**src/rtl/updown_count_pkg.sv**
```systemverilog
// updown_count_pkg: shared constants and load clamp helper for updown_count_mod
package updown_count_pkg;
    localparam logic DIR_UP   = 1'b1;
    localparam logic DIR_DOWN = 1'b0;
    localparam int DEFAULT_WIDTH = 4;

    function automatic logic [31:0] clamp_load(input logic [31:0] r, input logic [31:0] max_count);
        return (r > max_count) ? max_count : r;
    endfunction
endpackage

```
**src/rtl/count_limit_cmp.sv**
```systemverilog
// count_limit_cmp: flags when the count sits at MAX_COUNT or at zero
module count_limit_cmp #(
    parameter int          WIDTH     = 4,
    parameter int unsigned MAX_COUNT = 2**WIDTH-1
) (
    input  logic [WIDTH-1:0] q_i,
    output logic             at_max_o,
    output logic             at_zero_o
);
    localparam logic [WIDTH-1:0] MAX_Q = WIDTH'(MAX_COUNT);

    assign at_max_o  = q_i == MAX_Q;
    assign at_zero_o = q_i == '0;
endmodule

```
**src/rtl/updown_count_mod.sv**
```systemverilog
// updown_count_mod: loadable modulo up/down counter with terminal count; UPDOWN_COUNT_OVF_EN adds a sticky wrap flag
module updown_count_mod
    import updown_count_pkg::*;
#(
    parameter int          WIDTH     = DEFAULT_WIDTH,
    parameter int unsigned MAX_COUNT = 2**WIDTH-1
) (
    input  logic             Clock,
    input  logic             Resetn,
    input  logic [WIDTH-1:0] R,
    input  logic             L,
    input  logic             E,
    input  logic             Up,
    output logic [WIDTH-1:0] Q,
    output logic             TC
`ifdef UPDOWN_COUNT_OVF_EN
    ,
    input  logic             OvfClr,
    output logic             Ovf
`endif
);
    localparam logic [WIDTH-1:0] MAX_Q = WIDTH'(MAX_COUNT);

    logic [WIDTH-1:0] q_q, q_d, load_val;
    logic             at_max, at_zero, wrap;

    count_limit_cmp #(.WIDTH(WIDTH), .MAX_COUNT(MAX_COUNT)) u_cmp (
        .q_i      (q_q),
        .at_max_o (at_max),
        .at_zero_o(at_zero)
    );

    assign load_val = WIDTH'(clamp_load(32'(R), 32'(MAX_COUNT)));
    // wrap marks the edge on which the count rolls over; it is also the cascade enable
    assign wrap = E & ~L & ((Up == DIR_UP) ? at_max : at_zero);
    assign TC   = wrap;
    assign Q    = q_q;

    // next count: load beats count, count beats hold
    always_comb begin
        q_d = L ? load_val
            : ~E ? q_q
            : (Up == DIR_UP) ? (at_max ? '0 : q_q + WIDTH'(1))
            : (at_zero ? MAX_Q : q_q - WIDTH'(1));
    end

    // count register
    always_ff @(posedge Clock or negedge Resetn) begin
        if (!Resetn) q_q <= '0;
        else         q_q <= q_d;
    end

`ifdef UPDOWN_COUNT_OVF_EN
    logic ovf_q, ovf_d;

    assign Ovf = ovf_q;

    // sticky overflow: a wrap sets it even when a clear arrives on the same edge
    always_comb begin
        ovf_d = wrap | (ovf_q & ~OvfClr);
    end

    // overflow register
    always_ff @(posedge Clock or negedge Resetn) begin
        if (!Resetn) ovf_q <= 1'b0;
        else         ovf_q <= ovf_d;
    end
`endif
endmodule
```
**config.mk**
```make
export PLATFORM = ihp-sg13g2
export DESIGN_NAME = updown_count_mod
export DESIGN_NICKNAME = d
export VERILOG_FILES = /design/src/rtl/updown_count_pkg.sv /design/src/rtl/count_limit_cmp.sv /design/src/rtl/updown_count_mod.sv
export SDC_FILE = /design/constraint.sdc
export NUM_CORES = 1
export LEC_CHECK = 0
export ABC_AREA = 1
export BUFFER_PORTS_ARGS = -buffer_cell sg13g2_buf_2
export CORE_AREA = 18 18 81 84
export CTS_BUF_LIST = sg13g2_buf_16
export CTS_CLUSTER_SIZE = 4
export DETAILED_ROUTE_END_ITERATION = 8
export DIE_AREA = 0 0 99 102
export GPL_TIMING_DRIVEN = 0
export PLACE_DENSITY = 0.31
export SLEW_MARGIN = 20
export SYNTH_ARGS = -nofsm -noshare
export SYNTH_HDL_FRONTEND = slang
export SYNTH_SLANG_ARGS = --single-unit
```
**constraint.sdc**
```tcl
create_clock -name Clock -period 1.05 [get_ports Clock]
set_clock_uncertainty 0.15 [all_clocks]
set_input_delay 0 -clock Clock [delete_from_list [all_inputs] [get_ports Clock]]
set_output_delay 0 -clock Clock [all_outputs]
set_load 0.005 [all_outputs]
```
==> results.py, run 1 <==
metrics = {
    "run_status": {
        "outcome": "finished with violations",
        "failed_checks": "hold timing",
    },
    "placement": {
        "portBuffers": 13,
        "dpl.hpwl_microns": 1080,
        "placed_area_sq_um": 642,
        "place.gp.congestion": 0.494,
        "dp_slack_ns": 0.0815,
    },
    "global_routing": {
        "grt_pass1_vias": 371,
        "grt_max_degree": 8,
        "grt_pass1_wl_microns": 2190,
        "antenna_found_initial": 0,
        "grtUsageTotal_pct": 2.17,
        "grt_overflow": 0,
    },
    "floorplan": {
        "rows": 17,
        "initial_utilization_pct": 13.1,
        "nWellTaps": 0,
        "design.core.area_sq_um": 4010,
        "num_io_pins": 14,
        "fp.dieW_microns": 99,
        "die_h_microns": 102,
        "dieArea_sq_um": 10100,
    },
    "timing": {
        "drv_fanout": 0,
        "slew_headroom_pct": 93.8,
        "maxSlewViolCount": 0,
        "worst_pin_slew_ns": 0.155,
        "period_share_pct": 89.9,
        "setup_viol": 0,
        "setup_tns_ns": 0,
        "layout_setup_ws_ns": 0.106,
        "holdWs_ns": -0.00109,
        "max_freq_mhz": 1060,
        "hold_violations": 1,
        "period_minus_slack_ns": 0.944,
        "rsz0062_at_grt": "false",
    },
    "power": {
        "p_clk_share_pct": 59.1,
        "p_comb_share_pct": 11.5,
        "total_power_uw": 838,
        "seqPwrFrac_pct": 29.4,
        "p_per_area_nw_per_um2": 929,
        "p_leak_uw": 0.199,
        "swShare_pct": 16.9,
        "intPower_uw": 696,
        "power.net_switching_uw": 142,
        "vdd_drop_max_v": 0.00385,
    },
    "critical_path": {
        "cp_max_fo": 6,
        "worstSetupEndpointType": "output port",
        "crit_chain": "dlygate4sd3_1, buf_2, nor2b_2, nand2_1, a21oi_1, buf_2",
        "cp-start-kind": "input port",
        "reg2reg_from": "Q[0]$_DFFE_PN0P_",
        "path_buf_inv": 3,
        "path_class": "in2out",
        "startpoint": "L",
        "critPathArrivalTime_ns": 0.79,
        "crit_family": "buffers and inverters",
        "cp_slowest_cell": "dlygate4sd3_1",
        "cp_common_cell": "buf_2",
        "cpPeakStageDelay_ns": 0.36,
        "required_ns": 0.90,
    },
    "finish": {
        "mostFrequentLayoutCells": "buf_2, nand2_1, nand3_1, nand2_2, dlygate4sd3_1",
        "area_growth_pct": 72.0,
        "multiInputGateArea_sq_um": 308,
        "antennaDiodeCount": 0,
        "largest_reg_flops": 4,
        "fin_util_pct": 22.5,
        "drive_above_1_share_pct": 42.4,
        "nets": 77,
        "fin_area_sq_um": 902,
        "final_common_cell": "buf_2",
        "fillCellCount": 295,
        "seqCellArea_sq_um": 200,
    },
    "synth": {
        "syn_area_per_cell_sq_um": 12.8,
        "synth_fp_nets": 50,
        "syn_inst": 41,
        "synth-seq-cells": 4,
        "yosysWarnings": 1,
        "synth_area_sq_um": 524,
        "ys_seq_area_share_pct": 37.4,
        "synthDistinctLibCells": 13,
    },
    "clock_tree": {
        "clock_latency_ns": 0.12,
        "htree_levels": 1,
        "cts_inserted_buffers": 3,
        "path_clk_slew_ns": 0.02,
        "cts-root-buf": "buf_16",
        "cts_tree": "built",
        "clk_path_buf_depth": 2,
        "cts_num_sinks": 4,
    },
    "hold_path": {
        "min_from": "E",
        "hold_class": "in2reg",
    },
    "detailed_routing": {
        "vias": 349,
        "drtIter0Drc": 13,
        "post_drt_via_cell_ratio": 5.29,
        "wl_metal2_microns": 686,
        "drcViolationCount": 0,
        "wl_per_cell_microns": 20.7,
        "ant_nets": 0,
        "wl_metal3_microns": 677,
        "routed_wl_microns": 1370,
        "first_pass_iters": 2,
        "wl_metal4_microns": 4,
    },
    "flow_run": {
        "drv_cap": 0,
    },
}
-- worst min-delay path: stages --
cell,delay [ns]
buf_2,0.06
nor2_1,0.06
nand2_1,0.04
nand3_1,0.06
-- layer usage --
layer   share of wire, %  track usage, %
Metal3                49            3.79
Metal2                50            4.98
Metal4              0.29               0
Metal5                 0               0
-- metrics by stage --
stage               instances  hold WS [ns]
floorplan                  41       -0.0530
global placement           54        0.0512
detailed placement         54        0.0507
CTS                        63       0.00186
global route               66        0.0222
finish                     66      -0.00109
-- path summary, 6_finish.rpt --
kind                                    end  slack [ns]  cells after the start
setup / recovery                         TC        0.11                      6
hold / removal             Q[1]$_DFFE_PN0P_      -0.001                      4
setup reg to reg           Q[3]$_DFFE_PN0P_        0.13                      7
hold reg to reg            Q[1]$_DFFE_PN0P_        0.21                      2
max in group asynchronous  Q[1]$_DFFE_PN0P_        0.42                      2
min in group asynchronous  Q[0]$_DFFE_PN0P_        0.31                      2
-- cells by family (layout without fill, tap and decap cells) --
kind of cell	after synthesis	in the layout	share of synthesized area, %
flip-flops	4	4	37.4
buffers and inverters	3	28	3.81
AO/OA/AOI/OAI	6	6	11.1
AND/OR/NAND/NOR	28	28	47.8
-- area by class of cell --
cell class	instances	share of cell area [%]
multi-input cells	34	34.2
repair buffers	22	26.4
flip-flops and latches	4	22.1
clock buffers	3	15.1
inverters	3	2.21
-- power by group through the flow --
stage	Combinational [uW]	Sequential [uW]	Clock [uW]
2_1_floorplan	45.1	241	0
3_3_place_gp	83.1	244	0
3_5_place_dp	81.9	245	0
4_1_cts	95.5	244	497
5_1_grt	107	249	510
6_report	96.5	246	495
-- cell usage after synthesis --
library cell	n	area (sq um)
a21oi_1	2	18.1
a22oi_1	2	21.7
dfrbpq_1	4	196
inv_1	1	5.44
inv_2	2	14.5
nand2_1	9	65.3
nand2_2	6	65.3
nand2b_1	1	9.07
nand3_1	8	72.6
nor2_1	2	14.5
nor2_2	1	10.9
nor2b_2	1	12.7
o21ai_1	2	18.1
-- timing repair --
item,in CTS,in global routing
gates resized for setup,0,2
hold buffers,6,0
setup buffers,0,3
endpoints found under the setup margin,0,1
hold endpoints to repair,8,0
Note: power is estimated with default switching activity, not from simulation.
==> run 2, diff against run 1 <==
Settings changed: PLACE_DENSITY 0.31 to 0.4, SKIP_LAST_GASP from default to 1.
==> run 2 against run 1 <==
  * The flow now finishes without violations
  * Combinational power decreased by 0.5%
  * Power decreased by 0.68%
  * Clock-buffer cell count unchanged
  * Clock power decreased by 0.8%
  * Hold slack improved by 0.011 ns
  * Die area unchanged
  * Routed wire length decreased by 6.9%
  * Critical path depth increased by 1
  * Final area decreased by 0.60%
  * Core utilization decreased by 0.14 points
  * Via count decreased by 4.0%
  * Critical path type is now reg2out
  * Critical endpoint unchanged
==> results.py, run 2 (synthesis gave the netlist of run 1 again) <==
metrics = {
    "clock_tree": {
        "cts_num_sinks": 4,
        "clk_path_buf_depth": 2,
        "cts_tree": "built",
        "clock_latency_ns": 0.12,
        "cts-root-buf": "buf_16",
        "htree_levels": 1,
        "cts_inserted_buffers": 3,
        "path_clk_slew_ns": 0.02,
    },
    "critical_path": {
        "cp.depth": 7,
        "r2r-end": "Q[3]$_DFFE_PN0P_",
        "startpoint": "Q[0]$_DFFE_PN0P_",
        "crit_chain": "nand2_2, nor2_1, nand2_2, nand2_1, nand2_1, a21oi_1, buf_2",
        "path_class": "reg2out",
        "cp_slowest_cell": "dfrbpq_2",
        "cp-start-kind": "register",
        "reg2reg_depth": 7,
        "crit_end": "TC",
        "path_buf_inv": 1,
        "required_ns": 0.90,
        "cp_max_fo": 7,
        "crit_family": "simple AND/OR/NAND/NOR gates",
        "cpPeakStageDelay_ns": 0.22,
        "worstSetupEndpointType": "output port",
        "reg2reg_from": "Q[0]$_DFFE_PN0P_",
        "critPathArrivalTime_ns": 0.80,
        "regToRegSetupSlack_ns": 0.14,
    },
    "placement": {
        "place.gp.congestion": 0.480,
        "dp_cells": 54,
        "dpl.hpwl_microns": 1050,
        "portBuffers": 13,
        "placed_area_sq_um": 642,
    },
    "finish": {
        "fin_area_sq_um": 896,
        "antennaDiodeCount": 0,
        "fillCellCount": 292,
        "drive_above_1_share_pct": 44.6,
        "nets": 76,
        "largest_reg_flops": 4,
        "fin_cells": 65,
        "mostFrequentLayoutCells": "buf_2, nand2_1, nand3_1, nand2_2, dlygate4sd3_1",
        "final_common_cell": "buf_2",
        "area_growth_pct": 70.9,
        "multiInputGateArea_sq_um": 308,
        "seqCellArea_sq_um": 200,
    },
    "floorplan": {
        "design.core.area_sq_um": 4010,
        "nWellTaps": 0,
        "fp.dieW_microns": 99,
        "initial_utilization_pct": 13.1,
        "dieArea_sq_um": 10100,
        "die_h_microns": 102,
        "num_io_pins": 14,
        "rows": 17,
    },
    "timing": {
        "period_share_pct": 90.4,
        "maxSlewViolCount": 0,
        "setup_tns_ns": 0,
        "drv_fanout": 0,
        "max_freq_mhz": 1050,
        "slew_headroom_pct": 93.7,
        "setup_viol": 0,
        "period_minus_slack_ns": 0.949,
        "hold_violations": 0,
        "rsz0062_at_grt": "false",
        "worst_pin_slew_ns": 0.158,
    },
    "detailed_routing": {
        "post_drt_via_cell_ratio": 5.15,
        "first_pass_iters": 4,
        "routed_wl_microns": 1270,
        "drtIter0Drc": 21,
        "drcViolationCount": 0,
        "ant_nets": 0,
        "vias": 335,
        "wl_per_cell_microns": 19.6,
    },
    "global_routing": {
        "grt_pass1_vias": 300,
        "grt_pass1_wl_microns": 1990,
        "grt_overflow": 0,
        "antenna_found_initial": 0,
        "grtUsageTotal_pct": 2.11,
        "grt_max_degree": 8,
    },
    "power": {
        "p_per_area_nw_per_um2": 928,
        "vdd_drop_max_v": 0.00616,
        "p_leak_uw": 0.201,
    },
    "hold_path": {
        "hold_class": "in2reg",
    },
    "run_status": {
        "outcome": "completed",
    },
    "flow_run": {
        "drv_cap": 0,
    },
}
## run 2: cell count changes in the layout (fill, tap and decap cells not counted)
cell   change
buf_1      -2
buf_2      +1
## run 2: power breakdown
part / internal (uW) / total, uW / switching, uW
clock network: 414 / 491 / 77.3
registers: 228 / 245 / 16.3
logic: 53.3 / 96.0 / 42.7
## run 2: metrics by stage
stage,hold slack [ns],setup WS (ns),total power (uW),util (%)
2_1_floorplan,-0.0530,0.163,286,-
3_3_place_gp,0.0523,0.103,326,16.0
3_5_place_dp,0.0537,0.0975,325,16.0
4_1_cts,0.00205,0.0427,833,21.9
5_1_grt,0.0322,0.0119,863,22.4
6_report,0.0101,0.101,832,22.4
## run 2: layout make-up
class | instances | share of cell area (%)
Timing Repair Buffer | 21 | 25.9
Sequential cell | 4 | 22.3
Inverter | 3 | 2.23
Multi-Input combinational cell | 34 | 34.4
Clock buffer | 3 | 15.2
## run 2: layer usage
metal   routed length [microns]  part of all wire, %  up-vias  GRT usage (%)
Metal1                        -                    -      190              -
Metal2                      730                   57      143           5.31
Metal3                      533                   42        2           3.31
Metal4                        9                 0.71        0              0
Metal5                        0                    0        -              0
## run 2: worst reg2reg max path, stage delays in order, from the launching register on
cell	delay [ns]
dfrbpq_2	0.21
nor2_2	0.07
nand3_1	0.13
nand2_1	0.08
nand2_2	0.05
nand2_2	0.03
nand2_2	0.04
nand2_2	0.03
## run 2: worst min path at each step
stage	startpoint	endpoint	slack (ns)	cells after the start
after global placement	R[0]	Q[0]$_DFFE_PN0P_	0.05	3
after detailed placement	R[1]	Q[1]$_DFFE_PN0P_	0.05	3
after CTS	E	Q[3]$_DFFE_PN0P_	0.002	4
after global routing	E	Q[0]$_DFFE_PN0P_	0.03	4
after floorplan	Resetn	Q[0]$_DFFE_PN0P_	-0.05	0
final	E	Q[0]$_DFFE_PN0P_	0.01	4
## run 2: timing repair
action,in CTS,in global routing
setup buffers,0,2
gates resized for setup,0,2
endpoints found under the hold margin,8,0
endpoints found under the setup margin,0,1
hold buffers,6,0
==> run 3, diff against run 2 <==
Settings changed: RECOVER_POWER from default to 50.
==> run 3 against run 2 <==
  * Core utilization down 0.14 points
  * Combinational power fell by 2.3%
  * First-iteration DRC count stayed put
  * Clock power about the same
==> results.py, run 3 (synthesis gave the netlist of run 1 again) <==
metrics = {
    "floorplan": {
        "rows": 17,
        "dieArea_sq_um": 10100,
        "design.core.area_sq_um": 4010,
        "nWellTaps": 0,
        "die_h_microns": 102,
        "initial_utilization_pct": 13.1,
        "num_io_pins": 14,
        "fp.dieW_microns": 99,
    },
    "finish": {
        "nets": 76,
        "mostFrequentLayoutCells": "buf_2, nand2_1, nand3_1, nand2_2, dlygate4sd3_1",
        "fin_util_pct": 22.2,
        "area_growth_pct": 69.9,
        "drive_above_1_share_pct": 40.0,
        "fillCellCount": 293,
        "antennaDiodeCount": 0,
        "largest_reg_flops": 4,
        "final_common_cell": "buf_2",
    },
    "timing": {
        "hold_violations": 0,
        "period_minus_slack_ns": 0.948,
        "worst_pin_slew_ns": 0.158,
        "maxSlewViolCount": 0,
        "period_share_pct": 90.3,
        "rsz0062_at_grt": "false",
        "setup_viol": 0,
        "drv_fanout": 0,
        "max_freq_mhz": 1050,
        "setup_tns_ns": 0,
        "slew_headroom_pct": 93.7,
    },
    "detailed_routing": {
        "wl_metal3_microns": 531,
        "first_pass_iters": 4,
        "drtIter0Drc": 21,
        "top_layer_used": "Metal4",
        "vias": 337,
        "wl_metal2_microns": 728,
        "routed_wl_microns": 1270,
        "ant_nets": 0,
        "post_drt_via_cell_ratio": 5.18,
        "drcViolationCount": 0,
        "wl_metal4_microns": 9,
        "wl_per_cell_microns": 19.5,
    },
    "power": {
        "swShare_pct": 16.4,
        "intPower_uw": 693,
        "p_clk_share_pct": 59.2,
        "power.net_switching_uw": 136,
        "p_comb_share_pct": 11.3,
        "p_leak_uw": 0.201,
        "vdd_drop_max_v": 0.00219,
        "seqPwrFrac_pct": 29.5,
        "p_per_area_nw_per_um2": 931,
    },
    "placement": {
        "portBuffers": 13,
        "place.gp.congestion": 0.480,
        "dpl.hpwl_microns": 1050,
    },
    "critical_path": {
        "required_ns": 0.90,
        "critPathArrivalTime_ns": 0.80,
        "path_class": "reg2out",
        "cp_max_fo": 7,
        "cp-start-kind": "register",
        "worstSetupEndpointType": "output port",
    },
    "global_routing": {
        "antenna_found_initial": 0,
        "grt_pass1_vias": 300,
        "grt_max_degree": 8,
        "grtUsageTotal_pct": 2.11,
        "grt_overflow": 0,
        "grt_pass1_wl_microns": 1990,
    },
    "clock_tree": {
        "htree_levels": 1,
        "path_clk_slew_ns": 0.02,
        "cts_num_sinks": 4,
        "clock_latency_ns": 0.12,
        "cts_inserted_buffers": 3,
        "clk_path_buf_depth": 2,
        "cts-root-buf": "buf_16",
        "cts_tree": "built",
    },
    "flow_run": {
        "drv_cap": 0,
    },
    "hold_path": {
        "hold_class": "in2reg",
    },
    "run_status": {
        "outcome": "completed",
    },
}
-- run 3: worst max-delay path, stage by stage, from the launching register on --
cell      delay [ns]
dfrbpq_2        0.22
nand2_2         0.06
nor2_1          0.08
nand2_2         0.07
nand2_1         0.04
nand2_1         0.05
a21oi_1         0.07
buf_2           0.09
-- run 3: final timing paths --
check,start,end,slack (ns),cells past startpoint
max in group asynchronous,Resetn,Q[3]$_DFFE_PN0P_,0.39,2
hold / removal,E,Q[0]$_DFFE_PN0P_,0.01,4
hold reg to reg,Q[2]$_DFFE_PN0P_,Q[2]$_DFFE_PN0P_,0.22,2
setup / recovery,Q[0]$_DFFE_PN0P_,TC,0.10,7
setup reg to reg,Q[0]$_DFFE_PN0P_,Q[3]$_DFFE_PN0P_,0.14,7
min in group asynchronous,Resetn,Q[0]$_DFFE_PN0P_,0.34,2
-- run 3: power groups by stage --
stage | clock, uW | sequential [uW] | combinational, uW
detailed placement | 0 | 243 | 82.1
floorplan | 0 | 241 | 45.1
global placement | 0 | 243 | 82.9
global route | 508 | 247 | 106
finish | 491 | 244 | 93.8
CTS | 495 | 242 | 96.7
-- run 3: what timing repair did --
action / CTS / global route
resized for setup: 0 / 2
hold buffers: 6 / 0
endpoints found under the setup margin: 0 / 1
setup buffers: 0 / 2
hold endpoints to repair: 8 / 0
-- run 3: layout make-up --
type	instances	area, sq um	area share [%]
timing repair buffer	21	227	25.5
inverter	3	20.0	2.24
multi-input combinational	34	308	34.6
sequential	4	200	22.4
clock buffer	3	136	15.3
-- run 3: per-stage QoR --
stage                     worst slack (ns)  hold WS [ns]  cells  area, sq um  total power (uW)
final                                0.102        0.0100     65          891               829
after floorplan                      0.163       -0.0530     41          524               286
after global routing                0.0119        0.0322     65          891               860
after CTS                           0.0427       0.00205     63          876               833
after detailed placement            0.0975        0.0537     54          642               325
after global placement               0.103        0.0523     54          642               326
-- run 3: metal layers --
metal   vias up  GRT usage, %
Metal2      145          5.31
Metal1      190             -
Metal5        -             0
Metal4        0             0
Metal3        2          3.31
